## src/rtl/mem_xfer_unit.sv

```systemverilog
// mem_xfer_unit: moves one cache line between a latched line buffer and word-wide
// memory, one acknowledged beat at a time, with a one-cycle gap between beats.
module mem_xfer_unit #(
   parameter int DATA_W     = 16,
   parameter int ADDR_W     = 16,
   parameter int LINE_WORDS = 4,
   parameter int BEAT_W     = 2
) (
   input  logic                         clk,
   input  logic                         rst,
   input  logic                         mem_enable,
   input  logic                         rd_wrt_mem,
   input  logic [ADDR_W-1:0]            line_addr,
   input  logic [LINE_WORDS*DATA_W-1:0] wb_data,
   output logic [LINE_WORDS*DATA_W-1:0] fill_data,
   output logic                         done_mem,
   output logic                         busy,
   output logic                         m_req,
   output logic                         m_we,
   output logic [ADDR_W-1:0]            m_addr,
   output logic [DATA_W-1:0]            m_wdata,
   input  logic [DATA_W-1:0]            m_rdata,
   input  logic                         m_ack
);
   typedef enum logic [1:0] {IDLE, BEAT, NEXT, DONE} state_t;
   state_t                       state_q, state_d;
   logic [BEAT_W-1:0]            beat_q, beat_d;
   logic                         mode_q, mode_d;
   logic [ADDR_W-1:0]            base_q, base_d;
   logic [LINE_WORDS*DATA_W-1:0] buf_q, buf_d, fill_q, fill_d;
   logic                         last;
   logic                         req_d, we_d;
   logic [ADDR_W-1:0]            addr_d;
   logic [DATA_W-1:0]            wdata_d;
   logic                         req_q, we_q, done_q, busy_q;
   logic [ADDR_W-1:0]            addr_q;
   logic [DATA_W-1:0]            wdata_q;
   assign last = beat_q == BEAT_W'(LINE_WORDS - 1);
   always_comb begin
      state_d = state_q;
      beat_d  = beat_q;
      mode_d  = mode_q;
      base_d  = base_q;
      buf_d   = buf_q;
      fill_d  = fill_q;
      case (state_q)
         IDLE: if (mem_enable) begin
            state_d = BEAT;
            beat_d  = '0;
            mode_d  = rd_wrt_mem;
            base_d  = {line_addr[ADDR_W-1:BEAT_W], {BEAT_W{1'b0}}};
            buf_d   = wb_data;
         end
         BEAT: if (m_ack) begin
            if (mode_q) fill_d[int'(beat_q)*DATA_W +: DATA_W] = m_rdata;
            state_d = last ? DONE : NEXT;
            beat_d  = last ? beat_q : beat_q + 1'b1;
         end
         NEXT:    state_d = BEAT;
         default: state_d = IDLE;
      endcase
   end
   // Bus outputs are registered from the next-state values so they track the state register exactly.
   assign req_d   = state_d == BEAT;
   assign we_d    = req_d & ~mode_d;
   assign addr_d  = req_d ? (base_d | ADDR_W'(beat_d)) : '0;
   assign wdata_d = we_d ? buf_d[int'(beat_d)*DATA_W +: DATA_W] : '0;
   always_ff @(posedge clk or negedge rst) begin
      if (!rst) begin
         state_q <= IDLE;
         beat_q  <= '0;
         mode_q  <= 1'b0;
         base_q  <= '0;
         buf_q   <= '0;
         fill_q  <= '0;
         req_q   <= 1'b0;
         we_q    <= 1'b0;
         addr_q  <= '0;
         wdata_q <= '0;
         done_q  <= 1'b0;
         busy_q  <= 1'b0;
      end else begin
         state_q <= state_d;
         beat_q  <= beat_d;
         mode_q  <= mode_d;
         base_q  <= base_d;
         buf_q   <= buf_d;
         fill_q  <= fill_d;
         req_q   <= req_d;
         we_q    <= we_d;
         addr_q  <= addr_d;
         wdata_q <= wdata_d;
         done_q  <= state_d == DONE;
         busy_q  <= state_d != IDLE;
      end
   end
   assign fill_data = fill_q;
   assign done_mem  = done_q;
   assign busy      = busy_q;
   assign m_req     = req_q;
   assign m_we      = we_q;
   assign m_addr    = addr_q;
   assign m_wdata   = wdata_q;
endmodule

```

## config.mk

```make
export PLATFORM = asap7
export DESIGN_NAME = mem_xfer_unit
export DESIGN_NICKNAME = d
export VERILOG_FILES = /design/src/rtl/mem_xfer_unit.sv
export SDC_FILE = /design/constraint.sdc
export NUM_CORES = 1
export LEC_CHECK = 0
export BUFFER_PORTS_ARGS = -buffer_cell BUFx2_ASAP7_75t_R
export CAP_MARGIN = 10
export CORE_ASPECT_RATIO = 1.75
export CORE_UTILIZATION = 60
export CORNER = TC
export CTS_CLUSTER_DIAMETER = 40
export DETAILED_ROUTE_END_ITERATION = 12
export GPL_ROUTABILITY_DRIVEN = 0
export GPL_TIMING_DRIVEN = 0
export PLACE_DENSITY = 0.87
export SETUP_SLACK_MARGIN = 10.0
export SKIP_CTS_REPAIR_TIMING = 1
export SYNTH_ARGS = -nofsm -noshare
export SYNTH_HDL_FRONTEND = slang
export SYNTH_SLANG_ARGS = --single-unit
```

## constraint.sdc

```tcl
# times in ps, capacitances in fF
create_clock -name clk -period 660 [get_ports clk]
set_clock_uncertainty 15 [all_clocks]
set_input_delay 132 -clock clk [delete_from_list [all_inputs] [get_ports clk]]
set_output_delay 132 -clock clk [all_outputs]
set_load 1 [all_outputs]
```

# Word-level counts from Yosys, hierarchy flattened
# Cells that the tools add are included.
# Widths: inputs -> output; s select.
# word_totals
regBits	185
in_bits	101
output_inout_bits	100
wordCells	45
# op_classes
addsub	2
eq_ne	5
shifts	3
muxes	17
n_bitwise	3
reduce_logical	3
# op_table
operator	count
$mux 64	2
$bwmux 64	1
$mux 16	4
$shift 16x33->64 const A	1
$shiftx 16x33->64	1
$shiftx 64x7->16	1
$neg 6->33	1
$or 16x2->16	1
$mux 2	5
$eq 2x2->1 const B	3
$pmux 2 s3	1
$eq 2x1->1 const B	2
$pmux 2 s2	1
$mux 1	3
$reduce_and 3->1	1
$add 2x1->2 const B	1
$logic_not 2->1	1
$reduce_bool 2->1	1
$and 1x1->1	1
$not 1->1	1

# Longest topological paths before layout
# Gate-level depths: netlist of the first run.
# depth
word_depth	7
depth_mapped	8
depth_no_buf	6

# Worst setup path before layout of the first run
# Ideal clock, no wire load.
# synth_path
path_type	input-to-reg
from	input mem_enable
to	register buf_q[22]
setup_time_ps	18.8
arrival_time_ps	307.2
required_ps	626.2
path_slack_ps	318.9
path_stages	6
path_buffers	4
path_cell_list	NAND3x2 -> BUFx3 -> BUFx2 -> BUFx2 -> BUFx2 -> OA21x2
# synth_between
elab_chain_len	2
# synth_lines
item	line_no	text
start: declaration	11	input logic mem_enable,
$mux 64	47	IDLE: if (mem_enable) begin
$mux 64	46	case (state_q)
net buf_d[22]	30	logic [LINE_WORDS*DATA_W-1:0] buf_q, buf_d, fill_q, fill_d;
end signal: assignment	87	buf_q <= buf_d;
end: declaration	30	
# The timed path passes the listed nets, and every way through them passes these cells.
# A chain may end at the register's enable or synchronous reset.

# Final worst setup path of the first run
# layout_path
from	register beat_q[1]
to	register wdata_q[12], in the netlist m_wdata[12]
# layout_between
elab_chain_len	7
elab_cells_between_ends	13
classes_between	add/sub: 1; eq/ne: 2; shift: 1; mux: 8; bitwise: 1
# layout_lines
item	line_no	text
start: declaration	27	logic [BEAT_W-1:0] beat_q, beat_d;
start signal: assignment	84	beat_q <= beat_d;
parallel branches: the longest is 6 deep, another holds $add 2x1->2	-	
$mux 16 *	67	assign wdata_d = we_d ? buf_d[int'(beat_d)*DATA_W +: DATA_W] : '0;
net wdata_d[12]	34	logic [DATA_W-1:0] wdata_d;
end signal: assignment	92	wdata_q <= wdata_d;
end: declaration	37	logic [DATA_W-1:0] wdata_q;
# Mark *: on every way through the listed nets, which the timed path passes.

==> results of run 1 <==
## logic make-up after synthesis
kind of cell | Yosys count | synth area share [%]
DFF | 185 | 59.0
buffers and inverters | 150 | 6.86
AOI/OAI and AO/OA | 224 | 19.9
other | 1 | 0.0368
and+or+nand+nor | 189 | 14.2
## layout by cell type, fill, tap and decap left out, types with 2 or more instances in the layout
cell / synthesis / layout
DFFASRHQNx1: 185 / 185
BUFx10: 0 / 16
AND2x2: 17 / 17
BUFx6f: 2 / 2
BUFx2: 32 / 230
AO32x1: 11 / 11
OR2x2: 2 / 2
INVx4: 0 / 4
AND3x1: 2 / 2
INVx1: 105 / 105
OR3x1: 5 / 5
NOR2x1: 5 / 5
BUFx3: 10 / 10
OA21x2: 145 / 145
BUFx8: 0 / 2
NAND2x1: 154 / 154
TIEHIx1: 1 / 185
AO22x1: 5 / 5
INVx6: 0 / 2
OA211x2: 22 / 22
AO21x1: 28 / 28
OA22x2: 10 / 10
BUFx24: 0 / 2
INVx3: 0 / 4
## where the power goes
part,switching [mW],internal (mW)
Combinational,0.318,0.382
Sequential,0.0840,0.550
Clock,0.121,0.125
Total,0.523,1.06
## per-layer routing
metal  global-route usage [%]  share of wire (%)  vias up  wire length [um]
M7                          0                  0        -                 0
M6                          0                  0        0                 0
M5                       4.30                4.5        2               117
M4                       3.41                 10      117               271
M3                       28.0                 56      644              1460
M2                       24.2                 29     4442               743
M1                          -                  -     3022                 -
## through the flow
step | instances | hold slack, ps | total power [mW]
after floorplan | 933 | 39.6 | 1.16
after global placement | 1267 | 41.9 | 1.33
after detailed placement | 1269 | 41.5 | 1.34
after CTS | 1299 | 41.0 | 1.58
after global routing | 1299 | 41.2 | 1.63
final | 1299 | 40.8 | 1.58
## layout make-up
class	count	area share, %
Tap cell	136	2.63
Multi-Input combinational cell	413	26.9
Clock inverter	10	0.580
Sequential cell	185	46.5
Buffer	44	2.32
Clock buffer	20	2.51
Inverter	106	3.08
Timing Repair Buffer	200	10.2
Tie cell	185	5.36
## registers in the layout, summed over array words and instances, names as in the netlist
register / cells
buf_q: 64
fill_data: 64
base_q: 16
m_addr: 16
m_wdata: 16
beat_q: 2
state_q: 2
busy: 1
done_mem: 1
m_req: 1
m_we: 1
mode_q: 1
## how the worst min path moves through the flow
stage	to	slack, ps	cells after the start
3_5_place_dp	base_q[1]	42	1
5_1_grt	fill_data[49]	41	1
4_1_cts	base_q[1]	41	1
2_1_floorplan	base_q[0]	40	1
3_3_place_gp	base_q[0]	42	1
6_report	base_q[1]	41	1
==> summary.md, run 1 <==
| Metric | Value |
|---|---|
| Register area share after synthesis | `59.0%` |
| Critical path endpoint category | `flop` |
| Top-count cell post-synth | `DFFASRHQNx1` |
| Final Cycle Share | `52.7%` |
| Peak clock frequency supported by timing | `2870 MHz` |
| Detailed Route Iter0 Violations | `158` |
| Number of routed nets with antenna violations | `0` |
| Slew @ Worst Pin | `137 ps` |
| # rows | `68` |
| Routed WL | `2590 um` |
| Pwr per Cell Area | `between 10000 and 15000 nW/um2` |
| Run status | `complete, no violations` |
| Congestion Overflow GR | `0` |
| Layout cell share with drive strength beyond 1 | `40.8%` |
| Synth-to-Final Area Change | `27.0%` |
| Critical Path Slowest Stage Cell | `DFFASRHQNx1` |
| Crit path capture | `m_wdata[12]` |
| Placed standard-cell area | `146 um2` |
| Synthesized flop and latch total | `185` |
| Startpoint of the worst hold path | `base_q[1]` |
| Final net count | `between 1000 and 1500` |
| Largest area contributor in the netlist | `DFFASRHQNx1` |
| Family of cells with the greatest summed delay on the critical path | `compound AO/OA/AOI/OAI gates` |
| Most used DFF post-synth | `DFFASRHQNx1` |
| Final-layout fill cell count | `965` |
| Chip Height | `a little over 20 um` |
| Largest net degree at the start of global routing | `70` |
| Clk slew on worst S/H paths | `18 ps` |
| Via count | `8227` |
| Startpoint class of the critical path | `flop` |
| Cell Chain, Critical Path | `INVx1 -> AOI221x1 -> INVx2 -> BUFx3 -> OA211x2 -> AO21x1 -> AO32x1` |
| Total inserted antenna cells | `0` |
| Mean Syn Cell Area | `between 0.15 and 0.2 um2` |
| Port Buf Inserts | `198` |
| First-pass detailed-route iteration total | `4` |
| Routed wirelength normalized by instance count | `2.00 um` |
| Area share of the leading cell type in the synthesized netlist | `59.0%` |
| Final period demand of the worst path | `between 300 and 400 ps` |
| Endpoint of the worst-slack reg-to-reg timing path | `m_wdata[12]` |
| Mapped cell area | `119 um2` |
| Top cell types by occurrence after synthesis | `DFFASRHQNx1 (185), NAND2x1 (154), OA21x2 (145)` |
| Number of warnings printed during yosys synthesis | `1` |
| CP Class | `flop to flop` |
| IO Pins | `201` |
| Largest fanout on the critical path | `10` |
| RSZ-0062 raised after global routing | `false` |
| Number of buffers and inverters on the critical path | `3` |
| Hold Crit Class | `flop to flop` |
| Root buf cell | `BUFx4` |
| Worst vdd rail ir drop | `4.70 mV` |
| Launch point of the critical path | `beat_q[1]` |
| DPL Wire Length | `2040 um` |
| Final setup margin | `312 ps` |
| Static leakage | `100 nW` |
| Dpl ws | `251 ps` |
| Area of the core | `194 um2` |
| Via-per-instance ratio | `6.33` |
| Share of flip-flops with an asynchronous set or reset after synthesis | `100%` |
| Number of remaining DRC errors | `0` |
| Worst Reg2Reg Path Length in Cells | `7` |
| Endpoints failing hold | `0` |
| Data required, critical path | `slightly above 700 ps` |
| Max-slew violations | `0` |
| Chip width | `roughly 13 um` |
| Design Area, Final | `between 150 and 200 um2` |
| Starting density of the core | `61.2%` |
| Arrival time reported for the critical path endpoint | `397 ps` |
| Top cells by area in the synthesized netlist | `DFFASRHQNx1 (59%), OA21x2 (12%), NAND2x1 (11%)` |
| Gr usage total | `12.3%` |
| Sink count of the clock tree | `185` |
| Final standard cell utilization of the core | `77.6%` |
| Max_slew headroom | `57.3%` |
| Global-route wire length before repair | `4090 um` |
| Area enclosed by the die boundary | `261 um2` |
| Number of levels the H-tree was split into | `4` |
| Total area of sequential cells | `70.1 um2` |
| Number of global-route vias before repair | `~7900` |
| WP depth | `7` |
| Number of failing setup endpoints in the final timing report | `0` |
| Gate Count Post-Synth | `roughly 750` |
| CTS tree | `built` |
| Multi-input gate area in the final layout | `roughly 40 um2` |
| Number of max-capacitance violations reported | `0` |
| Max stage delay on crit path | `77 ps` |
| CTS buffer count | `17` |
| Maximum number of buffers from clock root to sink | `2` |
| Unique cell type count in the Yosys netlist | `26` |
| Worst reg-to-reg setup slack | `between 300 and 400 ps` |
| Clock latency at the later pin of the worst-skew pair | `roughly 86 ps` |
| Setup TNS after final layout | `0 ps` |
| Startpoint of the worst-slack reg-to-reg timing path | `beat_q[1]` |
(Power assumes the default switching activity.)
==> inputs of run 2 (changes only) <==
--- a/config.mk
+++ b/config.mk
@@ -8,13 +8,13 @@
 export BUFFER_PORTS_ARGS = -buffer_cell BUFx2_ASAP7_75t_R
 export CAP_MARGIN = 10
 export CORE_ASPECT_RATIO = 1.75
-export CORE_UTILIZATION = 60
+export CORE_UTILIZATION = 50
 export CORNER = TC
 export CTS_CLUSTER_DIAMETER = 40
 export DETAILED_ROUTE_END_ITERATION = 12
 export GPL_ROUTABILITY_DRIVEN = 0
 export GPL_TIMING_DRIVEN = 0
-export PLACE_DENSITY = 0.87
+export PLACE_DENSITY = 0.78
 export SETUP_SLACK_MARGIN = 10.0
 export SKIP_CTS_REPAIR_TIMING = 1
 export SYNTH_ARGS = -nofsm -noshare
==> constraint.sdc (replaced) <==
# times in ps, capacitances in fF
create_clock -name clk -period 290 [get_ports clk]
set_clock_uncertainty 15 [all_clocks]
set_input_delay 58 -clock clk [delete_from_list [all_inputs] [get_ports clk]]
set_output_delay 58 -clock clk [all_outputs]
set_load 1 [all_outputs]
==> run 2 against run 1 <==
Effect of this change: the flow now finishes with violations (negative setup slack); register-to-register slack worse by 340 ps; clock power grew to 2.5 times the previous value; critical path depth is 1 higher; via count is 17% higher; flip-flop and latch count unchanged; sequential share of layout area decreased by 7.3 points; global-route usage shrank 1.4 points; largest power group unchanged.
==> summary.md, run 2 (synthesis results as in run 1) <==
| Metric | Value |
|---|---|
| Layout cell share with drive strength beyond 1 | `54.5% (+14 points)` |
| # rows | `75 (+10%)` |
| IO Pins | `201 (unchanged)` |
| Number of remaining DRC errors | `0 (unchanged)` |
| Final cell count without fillers | `1558 (+20%)` |
| Chip width | `13.7 um (+8.0%)` |
| Max_slew headroom | `41.9% (-15 points)` |
| Final hold slack | `9.82 ps (-31.0 ps)` |
| Combinational power share | `48.2% (+3.9 points)` |
| Final setup margin | `-31.3 ps (-343 ps)` |
| Data required, critical path | `353 ps (-355 ps)` |
| Congestion Overflow GR | `0 (unchanged)` |
| Number of routed nets with antenna violations | `0 (unchanged)` |
| Placed standard-cell area | `147 um2 (+0.57%)` |
| DPL Wire Length | `2080 um (+2.0%)` |
| Final-layout fill cell count | `1001 (+3.7%)` |
| Static leakage | `141 nW (+41%)` |
| Via count | `9610 (+17%)` |
| CTS tree | `built` |
| Hold Crit Class | `input pin to flop` |
| Total inserted antenna cells | `0 (unchanged)` |
| Clk slew on worst S/H paths | `17 ps (-2 ps)` |
| Violated checks | `negative setup slack` |
| Gr usage total | `11.0% (-1.4 points)` |
| Largest net degree at the start of global routing | `66 (-5.7%)` |
| Pwr per Cell Area | `22600 nW/um2 (+120%)` |
| Design internal power | `2.72 mW (+160%)` |
| Placed instance count | `1283 (+1.1%)` |
| Detailed Route Iter0 Violations | `184 (+16%)` |
| Final net count | `1496 (+19%)` |
| Switching power | `1.33 mW (+150%)` |
| Number of max-capacitance violations reported | `0 (unchanged)` |
| Port Buf Inserts | `198 (unchanged)` |
| Routed wirelength normalized by instance count | `2.05 um (+2.6%)` |
| Starting density of the core | `50.6% (-11 points)` |
| CP Class | `flop to flop` |
| Area of the core | `235 um2 (+21%)` |
| Power consumption | `4.05 mW (+160%)` |
| Root buf cell | `BUFx4` |
| Clock latency at the later pin of the worst-skew pair | `87 ps (about the same)` |
| Arrival time reported for the critical path endpoint | `385 ps (-12 ps)` |
| Number of levels the H-tree was split into | `4 (unchanged)` |
| Final period demand of the worst path | `321 ps (-26.5 ps)` |
| Chip Height | `22.4 um (+8.6%)` |
| Part of the total power dissipated in sequential elements | `36.4% (-3.7 points)` |
| Area enclosed by the die boundary | `306 um2 (+17%)` |
| Peak clock frequency supported by timing | `3110 MHz (+8.3%)` |
| Slew @ Worst Pin | `186 ps (+49.3 ps)` |
| Endpoints failing hold | `0 (unchanged)` |
| Relative contribution of the clock network to total power | `15.3% (-0.2 points)` |
| Run status | `complete, but fails checks` |
| Switching power as a share of total power | `32.9% (-0.22 points)` |
| Startpoint of the worst-slack reg-to-reg timing path | `state_q[1]` |
| Largest fanout on the critical path | `8 (-2)` |
| CTS buffer count | `17 (unchanged)` |
| Via-per-instance ratio | `6.17 (-2.6%)` |
| Global-route wire length before repair | `4130 um (+0.86%)` |
| Maximum number of buffers from clock root to sink | `2 (unchanged)` |
| Dpl ws | `-40.1 ps (-291 ps)` |
| Sink count of the clock tree | `185 (unchanged)` |
| Startpoint of the worst hold path | `mem_enable` |
| Synth-to-Final Area Change | `50.5%` |
| Startpoint class of the critical path | `flop` |
| First-pass detailed-route iteration total | `4 (unchanged)` |
| M4 wire length | `335 um (+24%)` |
| Routed WL | `3190 um (+23%)` |
| Critical path endpoint category | `flop` |
| Number of failing setup endpoints in the final timing report | `106 (+106)` |
| Max-slew violations | `0 (unchanged)` |
| Wire length on M2 | `855 um (+15%)` |
| Launch point of the critical path | `state_q[1]` |
| Most common cell after layout, fill and taps aside | `BUFx2` |
| Final Cycle Share | `111% (+58 points)` |
| Design Area, Final | `179 um2 (+19%)` |
| M3 Wirelength | `1830 um (+25%)` |
| RSZ-0062 raised after global routing | `true` |
| Worst vdd rail ir drop | `6.06 mV (+29%)` |
| Number of global-route vias before repair | `7829 (-0.53%)` |
| Top library cells by usage in the layout, fill and taps aside | `BUFx2 (403), DFFASRHQNx1 (185), TIEHIx1 (185)` |
## run 2: cell count changes in the layout (fill, tap and decap cells not counted), sizes merged
| cell | previous run | this run |
|---|---|---|
| INV | 116 | 115 |
| BUF | 264 | 510 |
## run 2: stage by stage
step	util [%]	setup TNS (ps)
2_1_floorplan	-	0
3_3_place_gp	62.2	-20590
3_5_place_dp	62.5	-1596
4_1_cts	64.8	-2365
5_1_grt	76.1	-2365
6_report	76.1	-1602
## run 2: final cells by class
class                      count  area (um2)  share of cell area, %
multi-input combinational    413        43.3                   24.2
clock buffer                  24        4.61                   2.58
tap                          150        4.37                   2.44
inverter                     106        4.68                   2.62
sequential                   185        70.1                   39.2
timing repair inverter         1      0.0583                 0.0326
tie                          185        8.09                   4.52
clock inverter                 8       0.671                  0.375
buffer                        44        6.68                   3.73
timing repair buffer         442        36.3                   20.3
## run 2: per-layer routing
layer | share of wire [%] | vias up | global-route usage [%]
M1 | - | 3510 | -
M2 | 27 | 5198 | 20.4
M3 | 57 | 771 | 24.6
M4 | 10 | 131 | 3.53
M5 | 5.4 | 0 | 4.87
M6 | 0 | 0 | 0
M7 | 0 | - | 0
## run 2: path summary, 6_finish.rpt
check | cells after the start | slack (ps) | endpoint
max | 8 | -31 | m_wdata[13]
max reg2reg | 8 | -31 | m_wdata[13]
min | 3 | 10 | state_q[0]
min reg2reg | 1 | 42 | base_q[0]
min in group asynchronous | 4 | 12 | state_q[1]
max in group asynchronous | 5 | 132 | fill_data[48]
## run 2: power groups by stage
stage,sequential (mW),clock (mW),combinational (mW)
global route,1.49,0.641,2.03
floorplan,1.44,0,1.22
CTS,1.44,0.620,1.61
finish,1.48,0.620,1.95
detailed placement,1.46,0,1.60
global placement,1.46,0,1.58
## run 2: critical path, stage by stage (launching register included)
cell         delay, ps
DFFASRHQNx1         62
BUFx6f              27
AND2x4              23
AOI221x1            32
INVx2               28
BUFx6f              25
OA211x2             35
AO21x1              29
AO32x1              34
==> inputs of run 3 (changes only) <==
--- a/config.mk
+++ b/config.mk
@@ -13,10 +13,9 @@
 export CTS_CLUSTER_DIAMETER = 40
 export DETAILED_ROUTE_END_ITERATION = 12
 export GPL_ROUTABILITY_DRIVEN = 0
-export GPL_TIMING_DRIVEN = 0
+export GPL_TIMING_DRIVEN = 1
 export PLACE_DENSITY = 0.78
 export SETUP_SLACK_MARGIN = 10.0
-export SKIP_CTS_REPAIR_TIMING = 1
 export SYNTH_ARGS = -nofsm -noshare
 export SYNTH_HDL_FRONTEND = slang
 export SYNTH_SLANG_ARGS = --single-unit
==> run 3 against run 2 <==
Effect of this change: the run still ends with negative setup slack unresolved; sequential power barely moved; critical endpoint is now m_wdata[6]; power decreased by 1.2%; design area decreased by 0.95%; die area is the same; combinational power down 4%; count of clock-buffer cells in the layout fell by 1; critical path depth stayed put; clock power up 2%.
==> summary.md, run 3 (synthesis results as in run 1) <==
| Metric | Value |
|---|---|
| Synth-to-Final Area Change | `49.1%` |
| Max_slew headroom | `52.8% (+11 points)` |
| Layout cell share with drive strength beyond 1 | `54.6% (+0.091 points)` |
| Peak clock frequency supported by timing | `3330 MHz (+7.1%)` |
| Data required, critical path | `355 ps (about the same)` |
| Area of the core | `235 um2 (unchanged)` |
| Clock latency at the later pin of the worst-skew pair | `89 ps (+2 ps)` |
| Via-per-instance ratio | `6.17 (about the same)` |
| Final net count | `1490 (-0.40%)` |
| Port Buf Inserts | `198 (unchanged)` |
| Arrival time reported for the critical path endpoint | `365 ps (-20 ps)` |
| Relative contribution of the clock network to total power | `15.9% (+0.6 points)` |
| Most common cell after layout, fill and taps aside | `BUFx2` |
| First-pass detailed-route iteration total | `4 (unchanged)` |
| Combinational power share | `47.1% (-1.1 points)` |
| Chip width | `13.7 um (unchanged)` |
| # rows | `75 (unchanged)` |
| Number of global-route vias before repair | `9173 (+17%)` |
| Routed wirelength normalized by instance count | `1.98 um (-3.5%)` |
| Number of remaining DRC errors | `0 (unchanged)` |
| Global-route wire length before repair | `4700 um (+14%)` |
| Startpoint class of the critical path | `flop` |
| Part of the total power dissipated in sequential elements | `37.0% (+0.6 points)` |
| Run status | `complete, but fails checks` |
| Multi-input gate area in the final layout | `43.6 um2 (+0.74%)` |
| Power consumption | `4.00 mW (-1.2%)` |
| Chip Height | `22.4 um (unchanged)` |
| Detailed Route Iter0 Violations | `171 (-7.1%)` |
| Dpl ws | `-9.38 ps (+30.7 ps)` |
| Largest fanout on the critical path | `7 (-1)` |
| Design Area, Final | `177 um2 (-0.95%)` |
| Final-layout fill cell count | `975 (-2.6%)` |
| Startpoint of the worst hold path | `mem_enable` |
| Startpoint of the worst-slack reg-to-reg timing path | `state_q[0]` |
| Number of levels the H-tree was split into | `4 (unchanged)` |
| Total inserted antenna cells | `0 (unchanged)` |
| Routed WL | `3070 um (-3.9%)` |
| Maximum number of buffers from clock root to sink | `2 (unchanged)` |
| Critical path endpoint category | `flop` |
| Number of max-capacitance violations reported | `0 (unchanged)` |
| Final Cycle Share | `103% (-7.3 points)` |
| IO Pins | `201 (unchanged)` |
| Pwr per Cell Area | `22600 nW/um2 (-0.26%)` |
| Launch point of the critical path | `state_q[0]` |
| Sink count of the clock tree | `185 (unchanged)` |
| Final setup margin | `-10.1 ps (+21.3 ps)` |
| Gr usage total | `12.3% (+1.3 points)` |
| Slew @ Worst Pin | `151 ps (-35.0 ps)` |
| RSZ-0062 raised after global routing | `true` |
| Switching power as a share of total power | `33.0% (+0.11 points)` |
| Number of failing setup endpoints in the final timing report | `63 (-41%)` |
| Total area of sequential cells | `70.1 um2 (unchanged)` |
| Hold Crit Class | `input pin to flop` |
| Top library cells by usage in the layout, fill and taps aside | `BUFx2 (394), DFFASRHQNx1 (185), TIEHIx1 (185)` |
| Switching power | `1.32 mW (-0.86%)` |
| Max-slew violations | `0 (unchanged)` |
| Area enclosed by the die boundary | `306 um2 (unchanged)` |
| Number of routed nets with antenna violations | `0 (unchanged)` |
| Design internal power | `2.68 mW (-1.4%)` |
| Worst vdd rail ir drop | `7.34 mV (+21%)` |
| Final standard cell utilization of the core | `75.4% (-0.73 points)` |
| Congestion Overflow GR | `0 (unchanged)` |
| Endpoints failing hold | `0 (unchanged)` |
| Root buf cell | `BUFx4` |
| CTS buffer count | `17 (unchanged)` |
| CP Class | `flop to flop` |
| Starting density of the core | `50.6% (unchanged)` |
| Via count | `9570 (-0.42%)` |
| Violated checks | `negative setup slack` |
| Placed standard-cell area | `148 um2 (+0.58%)` |
| Final period demand of the worst path | `300 ps (-21.3 ps)` |
| Static leakage | `136 nW (-3.2%)` |
| Largest net degree at the start of global routing | `59 (-11%)` |
| Clk slew on worst S/H paths | `17 ps (about the same)` |
| Setup TNS after final layout | `-321 ps (+1280 ps)` |
| DPL Wire Length | `1830 um (-12%)` |
| CTS tree | `built` |
## run 3: cell types whose count changed in the layout (fill, tap and decap cells not counted), sizes merged
cell / before / now
OA211: 22 / 23
INV: 115 / 114
CKINVDC: 0 / 1
BUF: 510 / 503
## run 3: path summary, 6_finish.rpt
check | to | slack (ps) | cells past startpoint
setup reg to reg | m_wdata[6] | -10 | 8
min in group asynchronous | m_addr[0] | 13 | 4
hold / removal | state_q[0] | 9 | 3
setup / recovery | m_wdata[6] | -10 | 8
hold reg to reg | base_q[0] | 42 | 1
max in group asynchronous | base_q[10] | 178 | 4
## run 3: area by class of cell
cell class	instances	share of cell area (%)
Multi-Input combinational cell	414	24.6
Clock inverter	9	0.642
Tap cell	150	2.47
Timing Repair Buffer	480	23.0
Clock buffer	23	2.56
Inverter	106	2.62
Sequential cell	185	39.6
Tie cell	185	4.57
## run 3: power groups by stage
stage	sequential (mW)	clock [mW]	combinational (mW)
floorplan	1.44	0	1.22
CTS	1.46	0.637	1.81
detailed placement	1.46	0	1.63
finish	1.48	0.634	1.88
global placement	1.46	0	1.61
global route	1.50	0.662	1.96
## run 3: metrics by stage
stage	cells	hold slack, ps
floorplan	933	21.8
global placement	1285	41.2
detailed placement	1285	41.6
CTS	1546	6.40
global route	1552	3.88
finish	1552	9.45
## run 3: worst max-delay path, stage by stage, from the launching register on
cell and delay, ps:
DFFASRHQNx1 66, BUFx6f 27, NAND3x2 22, BUFx6f 30, BUFx16f 26, NAND2x1 10, OA211x2 36, AO21x1 26
AO32x1 31
## run 3: repair_timing
item                                    4_1_cts  5_1_grt
setup buffers                                19        2
endpoints found under the setup margin      101      104
endpoints found under the hold margin       193        0
pin swaps                                    16        4
resized for setup                            64       50
hold buffers                                193        0
gates cloned                                 17        4
## run 3: layer usage
layer,GRT usage (%),part of all wire [%],vias up,routed length (um)
M1,-,-,3501,-
M2,23.5,28,5224,872
M3,28.6,58,734,1770
M4,3.82,11,109,331
M5,3.66,3.1,2,94
M6,0,0,0,0
M7,0,0,-,0
